### src/rtl/sd_lese_adapter.sv
// CPU-side read front end for the SD word reader: direct-mapped word cache,
// single-outstanding miss handling with one Lesen pulse and a miss timeout.
module sd_lese_adapter #(
  parameter int unsigned EINTRAEGE = 8,
  parameter logic [23:0] TIMEOUT   = 24'd10_000_000
) (
  input  logic        Clock_i,
  input  logic        Reset_i,
  input  logic        Anfrage_i,
  input  logic [31:0] Adresse_i,
  input  logic        Invalidieren_i,
  output logic        Bereit_o,
  output logic [31:0] Daten_o,
  output logic        Gueltig_o,
  output logic        Fehler_o,
  output logic [31:0] SD_Adresse_o,
  output logic        SD_Lesen_o,
  input  logic [31:0] SD_Daten_i,
  input  logic        SD_Fertig_i,
  input  logic        SD_Busy_i
);
  localparam int unsigned IDX = $clog2(EINTRAEGE);

  localparam logic [2:0] IDLE         = 3'd0;
  localparam logic [2:0] WARTE_FREI   = 3'd1;
  localparam logic [2:0] ANFRAGE      = 3'd2;
  localparam logic [2:0] WARTE_FERTIG = 3'd3;
  localparam logic [2:0] ANTWORT      = 3'd4;
  localparam logic [2:0] FEHLER_S     = 3'd5;
  localparam logic [2:0] WARTE_ENDE   = 3'd6;

  logic [2:0]           state_q, state_d;
  logic                 aktiv_q;
  logic [31:0]          req_q, req_d;
  logic [31:0]          sd_adr_q, sd_adr_d;
  logic [31:0]          daten_q, daten_d;
  logic                 gueltig_q, gueltig_d;
  logic                 fehler_q, fehler_d;
  logic [23:0]          cnt_q, cnt_d;
  logic                 fertig_q;
  logic [EINTRAEGE-1:0] valid_q, valid_d;
  logic [31:0]          data_q [EINTRAEGE];
  logic [31-IDX:0]      tag_q  [EINTRAEGE];

  logic           bereit, accept, inval, hit, fertig_flanke, fill;
  logic [IDX-1:0] acc_idx, req_idx;
  logic [23:0]    cnt_inc;

  assign bereit        = (state_q == IDLE) && aktiv_q;
  assign accept        = bereit && Anfrage_i;
  assign inval         = bereit && Invalidieren_i;
  assign acc_idx       = Adresse_i[IDX-1:0];
  assign req_idx       = req_q[IDX-1:0];
  // A same-cycle invalidation wins over the lookup, so that request misses.
  assign hit           = valid_q[acc_idx] && !inval && (tag_q[acc_idx] == Adresse_i[31:IDX]);
  assign fertig_flanke = SD_Fertig_i && !fertig_q;
  assign fill          = (state_q == WARTE_FERTIG) && fertig_flanke;
  assign cnt_inc       = cnt_q + 24'd1;

  always_comb begin
    state_d   = state_q;
    req_d     = req_q;
    sd_adr_d  = sd_adr_q;
    daten_d   = daten_q;
    gueltig_d = 1'b0;
    fehler_d  = 1'b0;
    cnt_d     = cnt_q;
    valid_d   = valid_q;
    case (state_q)
      IDLE: begin
        if (inval) valid_d = '0;
        if (accept) begin
          req_d = Adresse_i;
          if (hit) begin
            gueltig_d = 1'b1;
            daten_d   = data_q[acc_idx];
          end else begin
            sd_adr_d = Adresse_i;
            state_d  = WARTE_FREI;
          end
        end
      end
      WARTE_FREI: if (!SD_Busy_i) state_d = ANFRAGE;
      ANFRAGE: begin
        cnt_d   = '0;
        state_d = WARTE_FERTIG;
      end
      WARTE_FERTIG: begin
        cnt_d = cnt_inc;
        // Fertig edge takes priority over an expiring timeout in the same cycle.
        if (fertig_flanke) begin
          valid_d[req_idx] = 1'b1;
          daten_d          = SD_Daten_i;
          gueltig_d        = 1'b1;
          state_d          = ANTWORT;
        end else if (cnt_inc == TIMEOUT - 24'd1) begin
          daten_d  = '1;
          fehler_d = 1'b1;
          state_d  = FEHLER_S;
        end
      end
      ANTWORT:    state_d = WARTE_ENDE;
      FEHLER_S:   state_d = WARTE_ENDE;
      WARTE_ENDE: if (!SD_Fertig_i && !SD_Busy_i) state_d = IDLE;
      default:    state_d = IDLE;
    endcase
  end

  always_ff @(posedge Clock_i or negedge Reset_i) begin
    if (!Reset_i) begin
      state_q   <= IDLE;
      aktiv_q   <= 1'b0;
      req_q     <= '0;
      sd_adr_q  <= '0;
      daten_q   <= '0;
      gueltig_q <= 1'b0;
      fehler_q  <= 1'b0;
      cnt_q     <= '0;
      fertig_q  <= 1'b0;
      valid_q   <= '0;
    end else begin
      state_q   <= state_d;
      aktiv_q   <= 1'b1;
      req_q     <= req_d;
      sd_adr_q  <= sd_adr_d;
      daten_q   <= daten_d;
      gueltig_q <= gueltig_d;
      fehler_q  <= fehler_d;
      cnt_q     <= cnt_d;
      fertig_q  <= SD_Fertig_i;
      valid_q   <= valid_d;
    end
  end

  always_ff @(posedge Clock_i) begin
    if (fill) begin
      data_q[req_idx] <= SD_Daten_i;
      tag_q[req_idx]  <= req_q[31:IDX];
    end
  end

  assign Bereit_o     = bereit;
  assign Daten_o      = daten_q;
  assign Gueltig_o    = gueltig_q;
  assign Fehler_o     = fehler_q;
  assign SD_Adresse_o = sd_adr_q;
  assign SD_Lesen_o   = (state_q == ANFRAGE);
endmodule

### config.mk
export PLATFORM = ihp-sg13g2
export DESIGN_NAME = sd_lese_adapter
export DESIGN_NICKNAME = d
export VERILOG_FILES = /design/src/rtl/sd_lese_adapter.sv
export SDC_FILE = /design/constraint.sdc
export NUM_CORES = 1
export LEC_CHECK = 0
export ABC_AREA = 1
export BUFFER_PORTS_ARGS = -buffer_cell sg13g2_buf_2
export CORE_ASPECT_RATIO = 1.25
export CORE_MARGIN = 17
export CORE_UTILIZATION = 35
export CTS_BUF_LIST = sg13g2_buf_8
export DETAILED_ROUTE_END_ITERATION = 16
export HOLD_SLACK_MARGIN = 0.12
export PLACE_DENSITY_LB_ADDON = 0.25
export SYNTH_ARGS = -nofsm -noshare
export SYNTH_HDL_FRONTEND = slang
export SYNTH_SLANG_ARGS = --single-unit
### constraint.sdc
create_clock -name Clock_i -period 2.5 [get_ports Clock_i]
set_input_delay 0.5 -clock Clock_i [delete_from_list [all_inputs] [get_ports Clock_i]]
set_output_delay 0.5 -clock Clock_i [all_outputs]
set_load 0.02 [all_outputs]
Word-level counts from Yosys, hierarchy flattened
Memory sizes are Yosys's and may differ from the RTL's.
Index checks and enable logic that the tools add are counted.
{ "totals": {"mem_bits_rw": 488, "mem_count": 2, "latchBits": 0, "rom_bits": 0, "out_inout_bits": 68, "elab_cells": 85, "ff_bits": 135} }
{ "memory_table": {"columns": ["memory", "depth", "word_bits", "rd", "rd_ports_with_merged_regs", "write_ports", "line_no", "rtl"], "rows": [
  ["data_q", 8, 32, 1, 0, 1, "42", "logic [31:0] data_q [EINTRAEGE];"],
  ["tag_q", 8, 29, 1, 0, 1, "43", "logic [31-IDX:0] tag_q [EINTRAEGE];"]
]} }
{ "classes": {"n_div": 0, "shifts": 0, "add_sub_neg": 1, "bitwise_logic": 2, "n_reduce_logical": 22, "mux": 29, "n_eq_ne": 16, "multipliers": 0, "magnitude_cmp": 3} }
{ "ops": {"columns": ["operator", "n"], "rows": [
  ["2-to-1 mux 32 bit", 4],
  ["one-hot mux 32 bit (2 select lines)", 1],
  ["one-hot mux 24 bit (2 select lines)", 1],
  ["== test 29 bit", 1],
  ["adder 24 x 1 -> 24 bit, second input constant", 1],
  ["== test 24 bit, second input constant", 1],
  ["2-to-1 mux 3 bit", 6],
  ["one-hot mux 3 bit (6 select lines)", 1],
  ["2-to-1 mux 8 bit", 2],
  ["one-hot mux 8 bit (2 select lines)", 1],
  ["inequality test 2 bit, second input constant", 7],
  ["2-to-1 mux 1 bit", 10],
  ["== test 3 bit, second input constant", 3],
  ["logical AND 1 bit", 9],
  ["less-than comparator 3 x 4 -> 1 bit, second input constant", 2],
  ["OR 8 bit", 1],
  ["== test 3 x 2 -> 1 bit, second input constant", 2],
  ["AND reduction 3 bit", 2],
  ["AND reduction 5 bit", 1],
  ["zero test 1 bit", 4],
  ["AND reduction 4 bit", 1],
  ["nonzero test 2 bit", 2],
  ["binary-select mux 1 bit (select 3 bit)", 1],
  ["demux 1 bit (select 3 bit)", 1],
  ["8 further kinds", 8]
]} }

Logic depth before layout (Yosys ltp)
Gate-level depths: netlist of the first run.
{ "logic_depth": {"ltp_word": 9, "ltp_mapped": 21} }

Least setup slack after synthesis of the first run
OpenSTA, ideal clock, no wires.
{ "synth_path": {"kind": "in2reg", "from": "in Adresse_i[0]", "to": "reg daten_q[0], in the netlist Daten_o[0]", "slack_ns": 0.301, "t_arrival_ns": 2.072, "stages": 19, "t_required_ns": 2.373, "n_path_buf": 6, "cell_sequence": "buf_2 inv_1 buf_2 buf_2 buf_1 a21oi_1 o21ai_1 a21oi_1 or2_1 and2_1 nor3_1 nand3_1 nor2_1 nand2_1 a22oi_1 nand2_2 buf_16 buf_16 o21ai_1"} }
{ "synth_via": {"elab_chain_cells": 6, "elab_cells_between_ends": 12, "classes_between": "eq/ne: 2; mux: 5; reduce/logical: 3; memory: 2"} }
{ "synth_lines": {"columns": ["element", "line_no", "rtl"], "rows": [
  ["start, declared", "10", "input logic [31:0] Adresse_i,"],
  ["parallel branches: the longest is 6 deep, another holds memory (8 x 29 bit)", null, null],
  ["end signal, assigned", "126", "daten_q <= daten_d;"],
  ["end, declared", "36", "logic [31:0] daten_q, daten_d;"]
]} }
Parallel ways; which one is timed is not known. The select of a mux whose other input is x is not followed.
A chain may end at the register's enable or synchronous reset.

Final worst setup path of the first run
{ "layout_path": {"from": "in Adresse_i[2]", "to": "reg daten_q[25], in the netlist Daten_o[25]"} }
The elaborated chain is that of the path after synthesis.

==> results of run 1 <==
cells by family (layout without fill, tap and decap cells):
kind of cell,after synthesis,after routing
compound gates,1083,1083
xor+xnor,17,17
buf+inv,587,1024
flops,623,623
mux,1,1
other cells,1,489
simple gates,1099,1099
routing by layer:
| layer | up-vias | GRT usage | wire [um] |
|---|---|---|---|
| Metal3 | 309 | 0.126 | 48200 |
| Metal2 | 11087 | 0.199 | 61700 |
| Metal4 | 0 | 0 | 2150 |
| Metal1 | 13115 | - | - |
| Metal5 | - | 0 | 0 |
layout by cell type, fill, tap and decap left out:
cell,n
sg13g2_nand2b_1,99
sg13g2_a21o_1,3
sg13g2_nand2_2,35
sg13g2_o21ai_1,837
sg13g2_nor2_2,3
sg13g2_xor2_1,2
sg13g2_nor4_1,4
sg13g2_or2_1,1
sg13g2_a22oi_1,8
sg13g2_a221oi_1,1
sg13g2_tiehi,489
sg13g2_and3_1,1
sg13g2_nor3_1,17
sg13g2_inv_2,3
sg13g2_a21oi_2,1
sg13g2_a21oi_1,233
sg13g2_mux2_1,1
sg13g2_buf_8,137
sg13g2_nor2_1,45
sg13g2_nor3_2,5
sg13g2_buf_1,359
sg13g2_nor2b_1,2
sg13g2_nand4_1,8
sg13g2_dfrbpq_1,623
sg13g2_nand2_1,654
sg13g2_nand3_1,221
sg13g2_buf_2,180
sg13g2_inv_1,324
sg13g2_xnor2_1,15
sg13g2_buf_4,21
sg13g2_and2_1,4
cell type report:
type / count / area [um^2] / area share
Clock buffer: 97 / 2290 / 0.0366
Clock inverter: 1 / 5.44 / 0.0000870
Inverter: 326 / 1780 / 0.0284
Multi-Input combinational cell: 2200 / 19000 / 0.303
Sequential cell: 623 / 30500 / 0.488
Tie cell: 489 / 3550 / 0.0567
Timing Repair Buffer: 600 / 5490 / 0.0877
power breakdown:
group	total (mW)	switching, mW	internal (mW)
registers	18.6	1.00	17.6
clock network	5.38	2.52	2.86
logic	5.02	3.08	1.94
total	29.0	6.60	22.4
Yosys cell counts:
master / count
sg13g2_a21o_1: 3
sg13g2_a21oi_1: 233
sg13g2_a21oi_2: 1
sg13g2_a221oi_1: 1
sg13g2_a22oi_1: 8
sg13g2_and2_1: 4
sg13g2_and3_1: 1
sg13g2_buf_1: 178
sg13g2_buf_16: 9
sg13g2_buf_2: 73
sg13g2_buf_4: 1
sg13g2_dfrbpq_1: 623
sg13g2_inv_1: 326
sg13g2_mux2_1: 1
sg13g2_nand2_1: 656
sg13g2_nand2_2: 33
sg13g2_nand2b_1: 99
sg13g2_nand3_1: 221
sg13g2_nand4_1: 8
sg13g2_nor2_1: 45
sg13g2_nor2_2: 3
sg13g2_nor2b_1: 2
sg13g2_nor3_1: 19
sg13g2_nor3_2: 3
sg13g2_nor4_1: 4
sg13g2_o21ai_1: 837
sg13g2_or2_1: 1
sg13g2_tiehi: 1
sg13g2_xnor2_1: 15
sg13g2_xor2_1: 2
flip-flops by register name, summed over array words and instances, names as in the netlist:
| name | count |
|---|---|
| tag_q | 232 |
| Fehler_o | 1 |
| aktiv_q | 1 |
| state_q | 3 |
| Gueltig_o | 1 |
| SD_Adresse_o | 32 |
| req_q | 32 |
| data_q | 256 |
| cnt_q | 24 |
| valid_q | 8 |
| fertig_q | 1 |
| Daten_o | 32 |
worst max-delay path: cells and delay by family:
family | cells | cell delay (ns)
compound gates | 4 | 0.30
simple gates | 8 | 0.91
buf+inv | 9 | 0.91
worst min-delay path by stage:
stage | start | endpoint | slack, ns | cells after the start
2_1_floorplan | valid_q[1] | valid_q[1] | 0.26 | 2
3_3_place_gp | tag_q[6][20] | tag_q[6][20] | 0.27 | 2
3_5_place_dp | SD_Adresse_o[10] | SD_Adresse_o[10] | 0.28 | 2
4_1_cts | SD_Fertig_i | fertig_q | 0.16 | 1
5_1_grt | SD_Fertig_i | fertig_q | 0.14 | 1
6_report | SD_Fertig_i | fertig_q | 0.23 | 1
repair_timing:
item,CTS,global route
resized for setup,2,16
pin swaps,1,4
setup buffers,0,0
setup endpoints to repair,32,39
metrics by stage:
step | instances | util | hold WS, ns | setup WS (ns)
2_1_floorplan | 3899 | - | 0.263 | 0.301
3_3_place_gp | 4238 | 0.396 | 0.274 | -0.559
3_5_place_dp | 4238 | 0.396 | 0.278 | -0.567
4_1_cts | 4336 | 0.412 | 0.159 | 0.00310
5_1_grt | 4336 | 0.412 | 0.140 | -0.0119
6_report | 4336 | 0.412 | 0.235 | 0.117
==> flow_summary.json, run 1 <==
{
  "start_util": 0.353,
  "synth.largest_area_cell": "sg13g2_dfrbpq_1",
  "fp.coreArea_um2": 152000,
  "global_route.usage.total": 0.0794,
  "report.final.hold_viol_count": 0,
  "ios": 138,
  "wl_per_cell_um": 25.8,
  "vias_in_the_first_global_route": 24607,
  "insertion_delay_ns": 0.39,
  "cts_htree_levels": 4,
  "worst_ir_drop_vdd_mv": 15.1,
  "post_synth_and_or_nand_nor_area_fraction": 0.164,
  "final.period_utilization": 0.953,
  "die_h_um": 472,
  "row_count": 115,
  "setup-tns-final_ns": 0,
  "critPathCapture": "Daten_o[25]",
  "cpMostUsedCell": "sg13g2_buf_2",
  "regToRegEndpoint": "Daten_o[25]",
  "cts_root_buffer": "sg13g2_buf_8",
  "synth_seq_area_share": 0.569,
  "count_of_yosys_warnings_during_synthesis": 1,
  "cts_tree": "done",
  "netlist.area_leader.share": 0.569,
  "worst_tran_pin_value_ns": 0.362,
  "leakagePower_nw": 5810,
  "syn_to_final_growth_pct": 16.7,
  "numCtsBuffers": 95,
  "cp-start-kind": "input port",
  "worst_slew_margin_rel": 0.856,
  "setup.reg_to_reg.worst_slack_ns": 0.30,
  "critical_path.max_stage_delay_ns": 0.21,
  "clock_input_transition_at_the_sequential_cells_of_the_worst_setup_and_hold_paths_ns": 0.03,
  "detailed_place_hpwl_um": 86000,
  "global_route_wire_length_before_repair_um": 170000,
  "synth_compound_gate_area_share": 0.184,
  "timing_worst_setup_path_type": "in -> reg",
  "fillCellCount": 9603,
  "vias_per_cell": 5.65,
  "post_synth.cell_area_avg_um2": 15.7,
  "worstHoldPathType": "in -> reg",
  "timing.critical_path.cells": "buf_2 > inv_2 > buf_2 > buf_8 > buf_8 > buf_2 > a21oi_1 > o21ai_1 > nand3_1 > nand3_1 > nand3_1 > nor2_1 > nand2_1 > nor2_1 > nand2_2 > buf_4 > a22oi_1 > nand2_2 > buf_1 > buf_2 > o21ai_1",
  "first_drt_iteration_drcs": 1182,
  "violations_in_the_final_reports": "fanout limit",
  "drt_wl_total_um": 112000,
  "grt_max_degree": 17,
  "dpl_cell_area_um2": 60200,
  "synth.distinct_cells": 30,
  "final_antenna_net_count": 0,
  "power_mw": 29.0,
  "synthXorXnorAreaFrac": 0.00460,
  "drc": 0,
  "port_buffers": 137,
  "globalRoute.totalOverflow": 0,
  "mapped_cell_area_um2": 53600,
  "critPathCaptureType": "flip-flop",
  "status": "complete, but fails checks",
  "timing.clock.skew_ns": 0.0106,
  "final_layout_size_suffix_gt1_frac": 0.0888,
  "drtPass1Iterations": 4,
  "finalNetCount": 4405,
  "drv_cap": 0,
  "timing.critical_path.required_ns": 2.76,
  "slew_viol_final": 0,
  "r2r.worst_path.cells": 17,
  "rsz0062_at_grt": "yes",
  "critical_path_arrival_ns": 2.64,
  "vias": 24511,
  "worst-path-max-fanout": 8,
  "tap-cell-count": 0,
  "antenna_found_initial": 0,
  "total_power_per_unit_cell_area_nw_per_um2": 464,
  "fanout_violations": 1,
  "netlist_top_cells_area": "sg13g2_dfrbpq_1 57%, sg13g2_o21ai_1 14%, sg13g2_nand2_1 8.9%",
  "worstReg2RegStart": "state_q[0]",
  "dieArea_um2": 181000,
  "cts.sinks": 623,
  "max_clock_freq_mhz": 420,
  "period_needed_ns": 2.38,
  "proportion_of_synthesized_area_in_mux_cells": 0.000338,
  "dieWidth_um": 384,
  "post_cts_hold_buffer_count": 0,
  "ys_seq_elements": 623,
  "clock_path_buffers": 3,
  "cp-startpoint": "Adresse_i[2]",
  "finalWeightedCongestion": 0.504,
  "syn_inst": 3411,
  "antennaDiodeCount": 0,
  "finalSetupViolations": 0,
  "synth_comb_area_leader": "compound AO/OA/AOI/OAI gates",
  "fin_area_um2": 62600,
  "cpMaxStageDelayCell": "sg13g2_nand3_1"
}
Note: power is estimated with default switching activity, not from simulation.
==> run 2, diff against run 1 <==
--- a/config.mk
+++ b/config.mk
@@ -6,14 +6,14 @@
 export NUM_CORES = 1
 export LEC_CHECK = 0
 export ABC_AREA = 1
-export BUFFER_PORTS_ARGS = -buffer_cell sg13g2_buf_2
 export CORE_ASPECT_RATIO = 1.25
 export CORE_MARGIN = 17
 export CORE_UTILIZATION = 35
 export CTS_BUF_LIST = sg13g2_buf_8
 export DETAILED_ROUTE_END_ITERATION = 16
+export DONT_BUFFER_PORTS = 1
 export HOLD_SLACK_MARGIN = 0.12
-export PLACE_DENSITY_LB_ADDON = 0.25
+export PLACE_DENSITY = 0.63
 export SYNTH_ARGS = -nofsm -noshare
 export SYNTH_HDL_FRONTEND = slang
 export SYNTH_SLANG_ARGS = --single-unit
==> flow_summary.json, run 2 (synthesized netlist as in run 1, its figures left out) <==
{
  "leakagePower_nw": 5940,
  "slew_viol_final": 0,
  "comb_power_share": 0.151,
  "globalRoute.totalOverflow": 0,
  "antennaDiodeCount": 0,
  "dpl_cell_area_um2": 58200,
  "regToRegEndpoint": "Daten_o[23]",
  "insertion_delay_ns": 0.38,
  "first_drt_iteration_drcs": 1207,
  "detailed_place_hpwl_um": 78600,
  "critPathBufInv": 4,
  "numCtsBuffers": 95,
  "cpMaxStageDelayCell": "sg13g2_dfrbpq_1",
  "timing_worst_setup_path_type": "reg -> reg",
  "power_mw": 28.7,
  "final.period_utilization": 0.903,
  "instances_no_fill": 4086,
  "drtPass1Iterations": 5,
  "ios": 138,
  "grt_max_degree": 269,
  "finalSetupViolations": 0,
  "fillCellCount": 9499,
  "vias_per_cell": 5.85,
  "tap-cell-count": 0,
  "worstReg2RegStart": "cnt_q[0]",
  "largest_register_ffs": 256,
  "syn_to_final_growth_pct": 13.4,
  "setup.reg_to_reg.worst_slack_ns": 0.24,
  "path_delay_family": "simple AND/OR/NAND/NOR gates",
  "final_antenna_net_count": 0,
  "worst_tran_pin_value_ns": 0.329,
  "fanout_violations": 1,
  "critPathCaptureType": "flip-flop",
  "timing.critical_path.cells": "nand2_2 > nor2_2 > nand4_1 > nor3_2 > nand4_1 > nor3_2 > buf_1 > nand3_1 > xnor2_1 > nor2_2 > nand3_1 > nand2_2 > nand2_2 > buf_8 > buf_2 > buf_4 > o21ai_1",
  "largestRegisters": "data_q: 256 flops, tag_q: 232 flops",
  "dieWidth_um": 384,
  "period_needed_ns": 2.26,
  "report.final.hold_viol_count": 0,
  "fp.coreArea_um2": 152000,
  "finalNetCount": 4155,
  "antenna_found_initial": 0,
  "start_util": 0.353,
  "final_common_cell": "sg13g2_o21ai_1",
  "drt_wl_total_um": 109000,
  "power.internal_mw": 22.2,
  "fin_area_um2": 60800,
  "timing.clock.skew_ns": 0.0108,
  "vias": 23919,
  "final_layout_size_suffix_gt1_frac": 0.0622,
  "drc": 0,
  "clock_path_buffers": 3,
  "place_inst": 3985,
  "seq_power_share": 0.662,
  "clock_input_transition_at_the_sequential_cells_of_the_worst_setup_and_hold_paths_ns": 0.03,
  "drv_cap": 0,
  "die_h_um": 472,
  "rsz0062_at_grt": "no",
  "cts_tree": "done",
  "cpMostUsedCell": "sg13g2_nand2_2",
  "vias_in_the_first_global_route": 23672,
  "critical_path_arrival_ns": 2.51,
  "dieArea_um2": 181000,
  "layout.cells.most_common_list": "837 x sg13g2_o21ai_1, 646 x sg13g2_nand2_1, 623 x sg13g2_dfrbpq_1",
  "power.switching_fraction": 0.225,
  "r2r.worst_path.cells": 17,
  "critical_path.max_stage_delay_ns": 0.26,
  "global_route_wire_length_before_repair_um": 165000,
  "port_buffers": 0,
  "worst-path-max-fanout": 7,
  "worst_slew_margin_rel": 0.869,
  "cts_htree_levels": 4,
  "cp-start-kind": "flip-flop",
  "timing.critical_path.required_ns": 2.75,
  "row_count": 115,
  "worst_ir_drop_vdd_mv": 22.9,
  "wl_per_cell_um": 26.7,
  "violations_in_the_final_reports": "fanout limit",
  "power.share.clock": 0.188,
  "global_route.usage.total": 0.0767,
  "max_clock_freq_mhz": 443,
  "largest_register": "data_q",
  "cts_root_buffer": "sg13g2_buf_8",
  "finalWeightedCongestion": 0.488,
  "total_power_per_unit_cell_area_nw_per_um2": 471,
  "cts.sinks": 623,
  "worstHoldPathType": "in -> async",
  "netSwitchingPower_mw": 6.45,
  "status": "complete, but fails checks"
}
-- run 2: cell types whose count changed in the layout (fill, tap and decap cells not counted), moves of 5 or more --
cell,delta
sg13g2_nand2_2,+8
sg13g2_buf_1,-108
sg13g2_nand2_1,-8
sg13g2_buf_8,-5
sg13g2_buf_2,-143
sg13g2_buf_16,+8
-- run 2: power groups by stage --
stage / sequential (mW) / clock (mW) / combinational [mW]
6_report: 19.0 / 5.38 / 4.32
3_5_place_dp: 19.1 / 0 / 4.27
3_3_place_gp: 19.1 / 0 / 4.14
2_1_floorplan: 18.7 / 0 / 3.38
4_1_cts: 19.0 / 5.44 / 4.28
5_1_grt: 19.2 / 5.80 / 4.94
-- run 2: how the worst max path moves through the flow --
| stage | start | endpoint | slack [ns] | cells after the start |
|---|---|---|---|---|
| finish | cnt_q[0] | Daten_o[23] | 0.24 | 17 |
| global route | Adresse_i[2] | Daten_o[23] | 0.01 | 19 |
| CTS | Adresse_i[2] | Daten_o[26] | 0.03 | 20 |
| detailed placement | Adresse_i[0] | Daten_o[26] | -0.94 | 22 |
| global placement | Adresse_i[0] | Daten_o[27] | -0.85 | 22 |
| floorplan | Adresse_i[0] | Daten_o[0] | 0.30 | 19 |
-- run 2: area by class of cell --
class | count | area (um^2) | share of cell area
Inverter | 326 | 1810 | 0.0298
Tie cell | 489 | 3550 | 0.0584
Sequential cell | 623 | 30500 | 0.502
Clock inverter | 1 | 5.44 | 0.0000895
Multi-Input combinational cell | 2200 | 19000 | 0.313
Timing Repair Buffer | 350 | 3620 | 0.0596
Clock buffer | 97 | 2290 | 0.0376
-- run 2: per-layer routing --
metal,GRT usage,wire (um),vias up
Metal1,-,-,12609
Metal5,0,7,-
Metal2,0.191,59600,10947
Metal3,0.122,47000,361
Metal4,0.00111,2380,2
-- run 2: repair_timing --
item                                    in CTS  in global routing
setup buffers                                0                  3
hold endpoints to repair                     1                  0
pin swaps                                    1                 17
resized for setup                            6                 41
hold buffers                                 1                  0
gates cloned                                 0                  0
endpoints found under the setup margin      68                 78
-- run 2: through the flow --
| stage | hold slack (ns) | utilization | setup WS, ns | setup TNS, ns |
|---|---|---|---|---|
| floorplan | 0.263 | - | 0.301 | 0 |
| global placement | 0.275 | 0.383 | -0.850 | -52.91 |
| detailed placement | 0.277 | 0.383 | -0.945 | -58.49 |
| CTS | 0.195 | 0.399 | 0.0345 | 0 |
| global route | 0.179 | 0.400 | 0.0113 | 0 |
| finish | 0.231 | 0.400 | 0.241 | 0 |
==> run 3, diff against run 2 <==
--- a/config.mk
+++ b/config.mk
@@ -5,15 +5,16 @@
 export SDC_FILE = /design/constraint.sdc
 export NUM_CORES = 1
 export LEC_CHECK = 0
-export ABC_AREA = 1
+export CELL_PAD_IN_SITES_DETAIL_PLACEMENT = 1
+export CELL_PAD_IN_SITES_GLOBAL_PLACEMENT = 2
 export CORE_ASPECT_RATIO = 1.25
 export CORE_MARGIN = 17
-export CORE_UTILIZATION = 35
+export CORE_UTILIZATION = 49
 export CTS_BUF_LIST = sg13g2_buf_8
 export DETAILED_ROUTE_END_ITERATION = 16
 export DONT_BUFFER_PORTS = 1
 export HOLD_SLACK_MARGIN = 0.12
-export PLACE_DENSITY = 0.63
+export PLACE_DENSITY = 0.95
 export SYNTH_ARGS = -nofsm -noshare
 export SYNTH_HDL_FRONTEND = slang
 export SYNTH_SLANG_ARGS = --single-unit
==> flow_summary.json, run 3 <==
{
  "ys_top_cells_by_count": "623 x sg13g2_dfrbpq_1, 617 x sg13g2_mux2_1, 140 x sg13g2_buf_1",
  "rsz0062_at_grt": "no",
  "groute.layer.metal2.usage": 0.243,
  "cts_tree": "done",
  "cts_root_buffer": "sg13g2_buf_8",
  "die_h_um": 399,
  "worst-path-max-fanout": 8,
  "antenna_found_initial": 0,
  "dieArea_um2": 130000,
  "setup-tns-final_ns": 0,
  "worst_slew_margin_rel": 0.864,
  "library_cell_with_the_highest_instance_count_after_synthesis": "sg13g2_dfrbpq_1",
  "final_antenna_net_count": 0,
  "fillCellCount": 6027,
  "slew_viol_final": 0,
  "leakagePower_nw": 3160,
  "start_util": 0.494,
  "post_synth.cell_area_avg_um2": 26.5,
  "global_route_wire_length_before_repair_um": 145000,
  "timing.clock.skew_ns": 0.0158,
  "critPathCaptureType": "flip-flop",
  "violations_in_the_final_reports": "fanout limit",
  "worst_tran_pin_value_ns": 0.342,
  "routedLengthmetal2_um": 53700,
  "final_layout_size_suffix_gt1_frac": 0.0544,
  "setup_slack_ns": 0.245,
  "synth_seq_area_share": 0.585,
  "clock_input_transition_at_the_sequential_cells_of_the_worst_setup_and_hold_paths_ns": 0.03,
  "timing.critical_path.required_ns": 2.76,
  "fanout_violations": 1,
  "instances_no_fill": 2501,
  "synthFlopType": "sg13g2_dfrbpq_1",
  "antennaDiodeCount": 0,
  "max_clock_freq_mhz": 443,
  "drv_cap": 0,
  "syn_to_final_growth_pct": 9.99,
  "synth.largest_area_cell": "sg13g2_dfrbpq_1",
  "dieWidth_um": 326,
  "seq_power_share": 0.663,
  "gr-usage-metal4": 0.000457,
  "wl_metal4_um": 949,
  "fp.coreArea_um2": 106000,
  "finalNetCount": 2570,
  "largestRegisters": "data_q: 256 flops, tag_q: 232 flops",
  "finalSetupViolations": 0,
  "finalWeightedCongestion": 0.483,
  "comb_power_share": 0.161,
  "ios": 138,
  "ys_seq_elements": 623,
  "mapped_cell_area_um2": 52200,
  "syn_inst": 1971,
  "final_core_util": 0.543,
  "worstHoldPathType": "in -> async",
  "cts.sinks": 623,
  "synth.distinct_cells": 31,
  "cts_repair_resize_count": 0,
  "netSwitchingPower_mw": 5.94,
  "layout.cells.most_common_list": "623 x sg13g2_dfrbpq_1, 617 x sg13g2_mux2_1, 489 x sg13g2_tiehi",
  "clock_path_buffers": 3,
  "grt_busiest_layer": "Metal2",
  "report.final.hold_viol_count": 0,
  "final_common_cell": "sg13g2_dfrbpq_1",
  "drc": 0,
  "globalRoute.totalOverflow": 0,
  "critical_path.max_stage_delay_ns": 0.30,
  "drt_wl_total_um": 95700,
  "path_delay_family": "simple AND/OR/NAND/NOR gates",
  "drtPass1Iterations": 5,
  "count_of_yosys_warnings_during_synthesis": 1,
  "metal3_usage": 0.150,
  "fin_hold_ws_ns": 0.232,
  "critPathBufInv": 3,
  "insertion_delay_ns": 0.39,
  "netlist.area_leader.share": 0.585,
  "cp-start-kind": "flip-flop",
  "vias_per_cell": 6.49,
  "detailed_place_hpwl_um": 66400,
  "status": "complete, but fails checks",
  "worst_ir_drop_vdd_mv": 4.43,
  "post_cts_hold_buffer_count": 1,
  "numCtsBuffers": 95,
  "wl_per_cell_um": 38.3,
  "first_drt_iteration_drcs": 617,
  "timing.critical_path.cells": "nand4_1 > nor2_2 > and4_1 > nand4_1 > a221oi_1 > nor2_1 > a221oi_1 > buf_2 > buf_8 > buf_8 > mux2_1",
  "largest_register_ffs": 256,
  "total_power_per_unit_cell_area_nw_per_um2": 525,
  "cpMaxStageDelayCell": "sg13g2_a221oi_1",
  "postCtsSetupBuffers": 0,
  "power.internal_mw": 24.2,
  "period_needed_ns": 2.25,
  "power.share.clock": 0.176,
  "place_worst_setup_slack_ns": -0.217,
  "port_buffers": 0,
  "netlist_top_cells_area": "sg13g2_dfrbpq_1 58%, sg13g2_mux2_1 21%, sg13g2_mux4_1 9.1%",
  "power.switching_fraction": 0.197,
  "timing_worst_setup_path_type": "reg -> reg",
  "cts_htree_levels": 4,
  "vias": 16243,
  "vias_in_the_first_global_route": 18232,
  "global_route.usage.total": 0.0960,
  "tap-cell-count": 0,
  "grt_max_degree": 136,
  "row_count": 96,
  "final.period_utilization": 0.902,
  "largest_register": "data_q",
  "critical_path_arrival_ns": 2.51,
  "place_inst": 2402,
  "wl_metal3_um": 41000
}
-- run 3: power groups by stage --
stage	clock (mW)	sequential (mW)	combinational (mW)
3_5_place_dp	0	20.2	4.83
2_1_floorplan	0	19.5	4.21
5_1_grt	5.72	20.3	5.29
3_3_place_gp	0	20.0	4.62
4_1_cts	5.37	20.0	4.88
6_report	5.32	20.0	4.85
-- run 3: path summary, 6_finish.rpt --
path / start / endpoint / slack (ns) / depth (start not counted)
max: cnt_q[0] / Daten_o[24] / 0.25 / 11
min in group Clock_i: SD_Daten_i[10] / data_q[4][10] / 0.24 / 1
min: Reset_i / Daten_o[12] / 0.23 / 0
min reg2reg: valid_q[5] / valid_q[5] / 0.32 / 2
max in group asynchronous: Reset_i / SD_Adresse_o[2] / 2.06 / 0
max reg2reg: cnt_q[0] / Daten_o[24] / 0.25 / 11
-- run 3: area by class of cell --
type / count / area [um^2] / share of cell area
repair buffers: 172 / 1550 / 0.0269
multi-input cells: 1085 / 19300 / 0.336
flip-flops and latches: 623 / 30500 / 0.532
clock inverters: 1 / 5.44 / 0.0000948
clock buffers: 97 / 2290 / 0.0399
inverters: 34 / 187 / 0.00326
tie cells: 489 / 3550 / 0.0618
-- run 3: worst reg2reg max path, delay by kind of cell (launching register included) --
kind / cells / stage delay [ns]
and+or+nand+nor: 5 / 0.95
muxes: 1 / 0.15
DFF: 1 / 0.25
AOI/OAI and AO/OA: 2 / 0.43
buffers and inverters: 3 / 0.35
-- run 3: per-layer routing --
metal   vias to the layer above  share of wire
Metal1                     8323              -
Metal3                      135           0.43
Metal4                        2         0.0099
Metal5                        -        0.00019
Metal2                     7783           0.56
-- run 3: cells by family (layout without fill, tap and decap cells) --
| group | count (synthesis) | count (layout) | share of synthesized area |
|---|---|---|---|
| mux | 741 | 741 | 0.305 |
| xor+xnor | 30 | 30 | 0.00834 |
| flops | 623 | 623 | 0.585 |
| other cells | 1 | 489 | 0.000139 |
| compound gates | 121 | 121 | 0.0230 |
| simple gates | 193 | 193 | 0.0338 |
| buf+inv | 262 | 304 | 0.0451 |
-- run 3: stage by stage --
step | total power, mW | area, um^2
2_1_floorplan | 23.7 | 55700
3_3_place_gp | 24.6 | 55100
3_5_place_dp | 25.0 | 55100
4_1_cts | 30.3 | 57400
5_1_grt | 31.3 | 57400
6_report | 30.2 | 57400
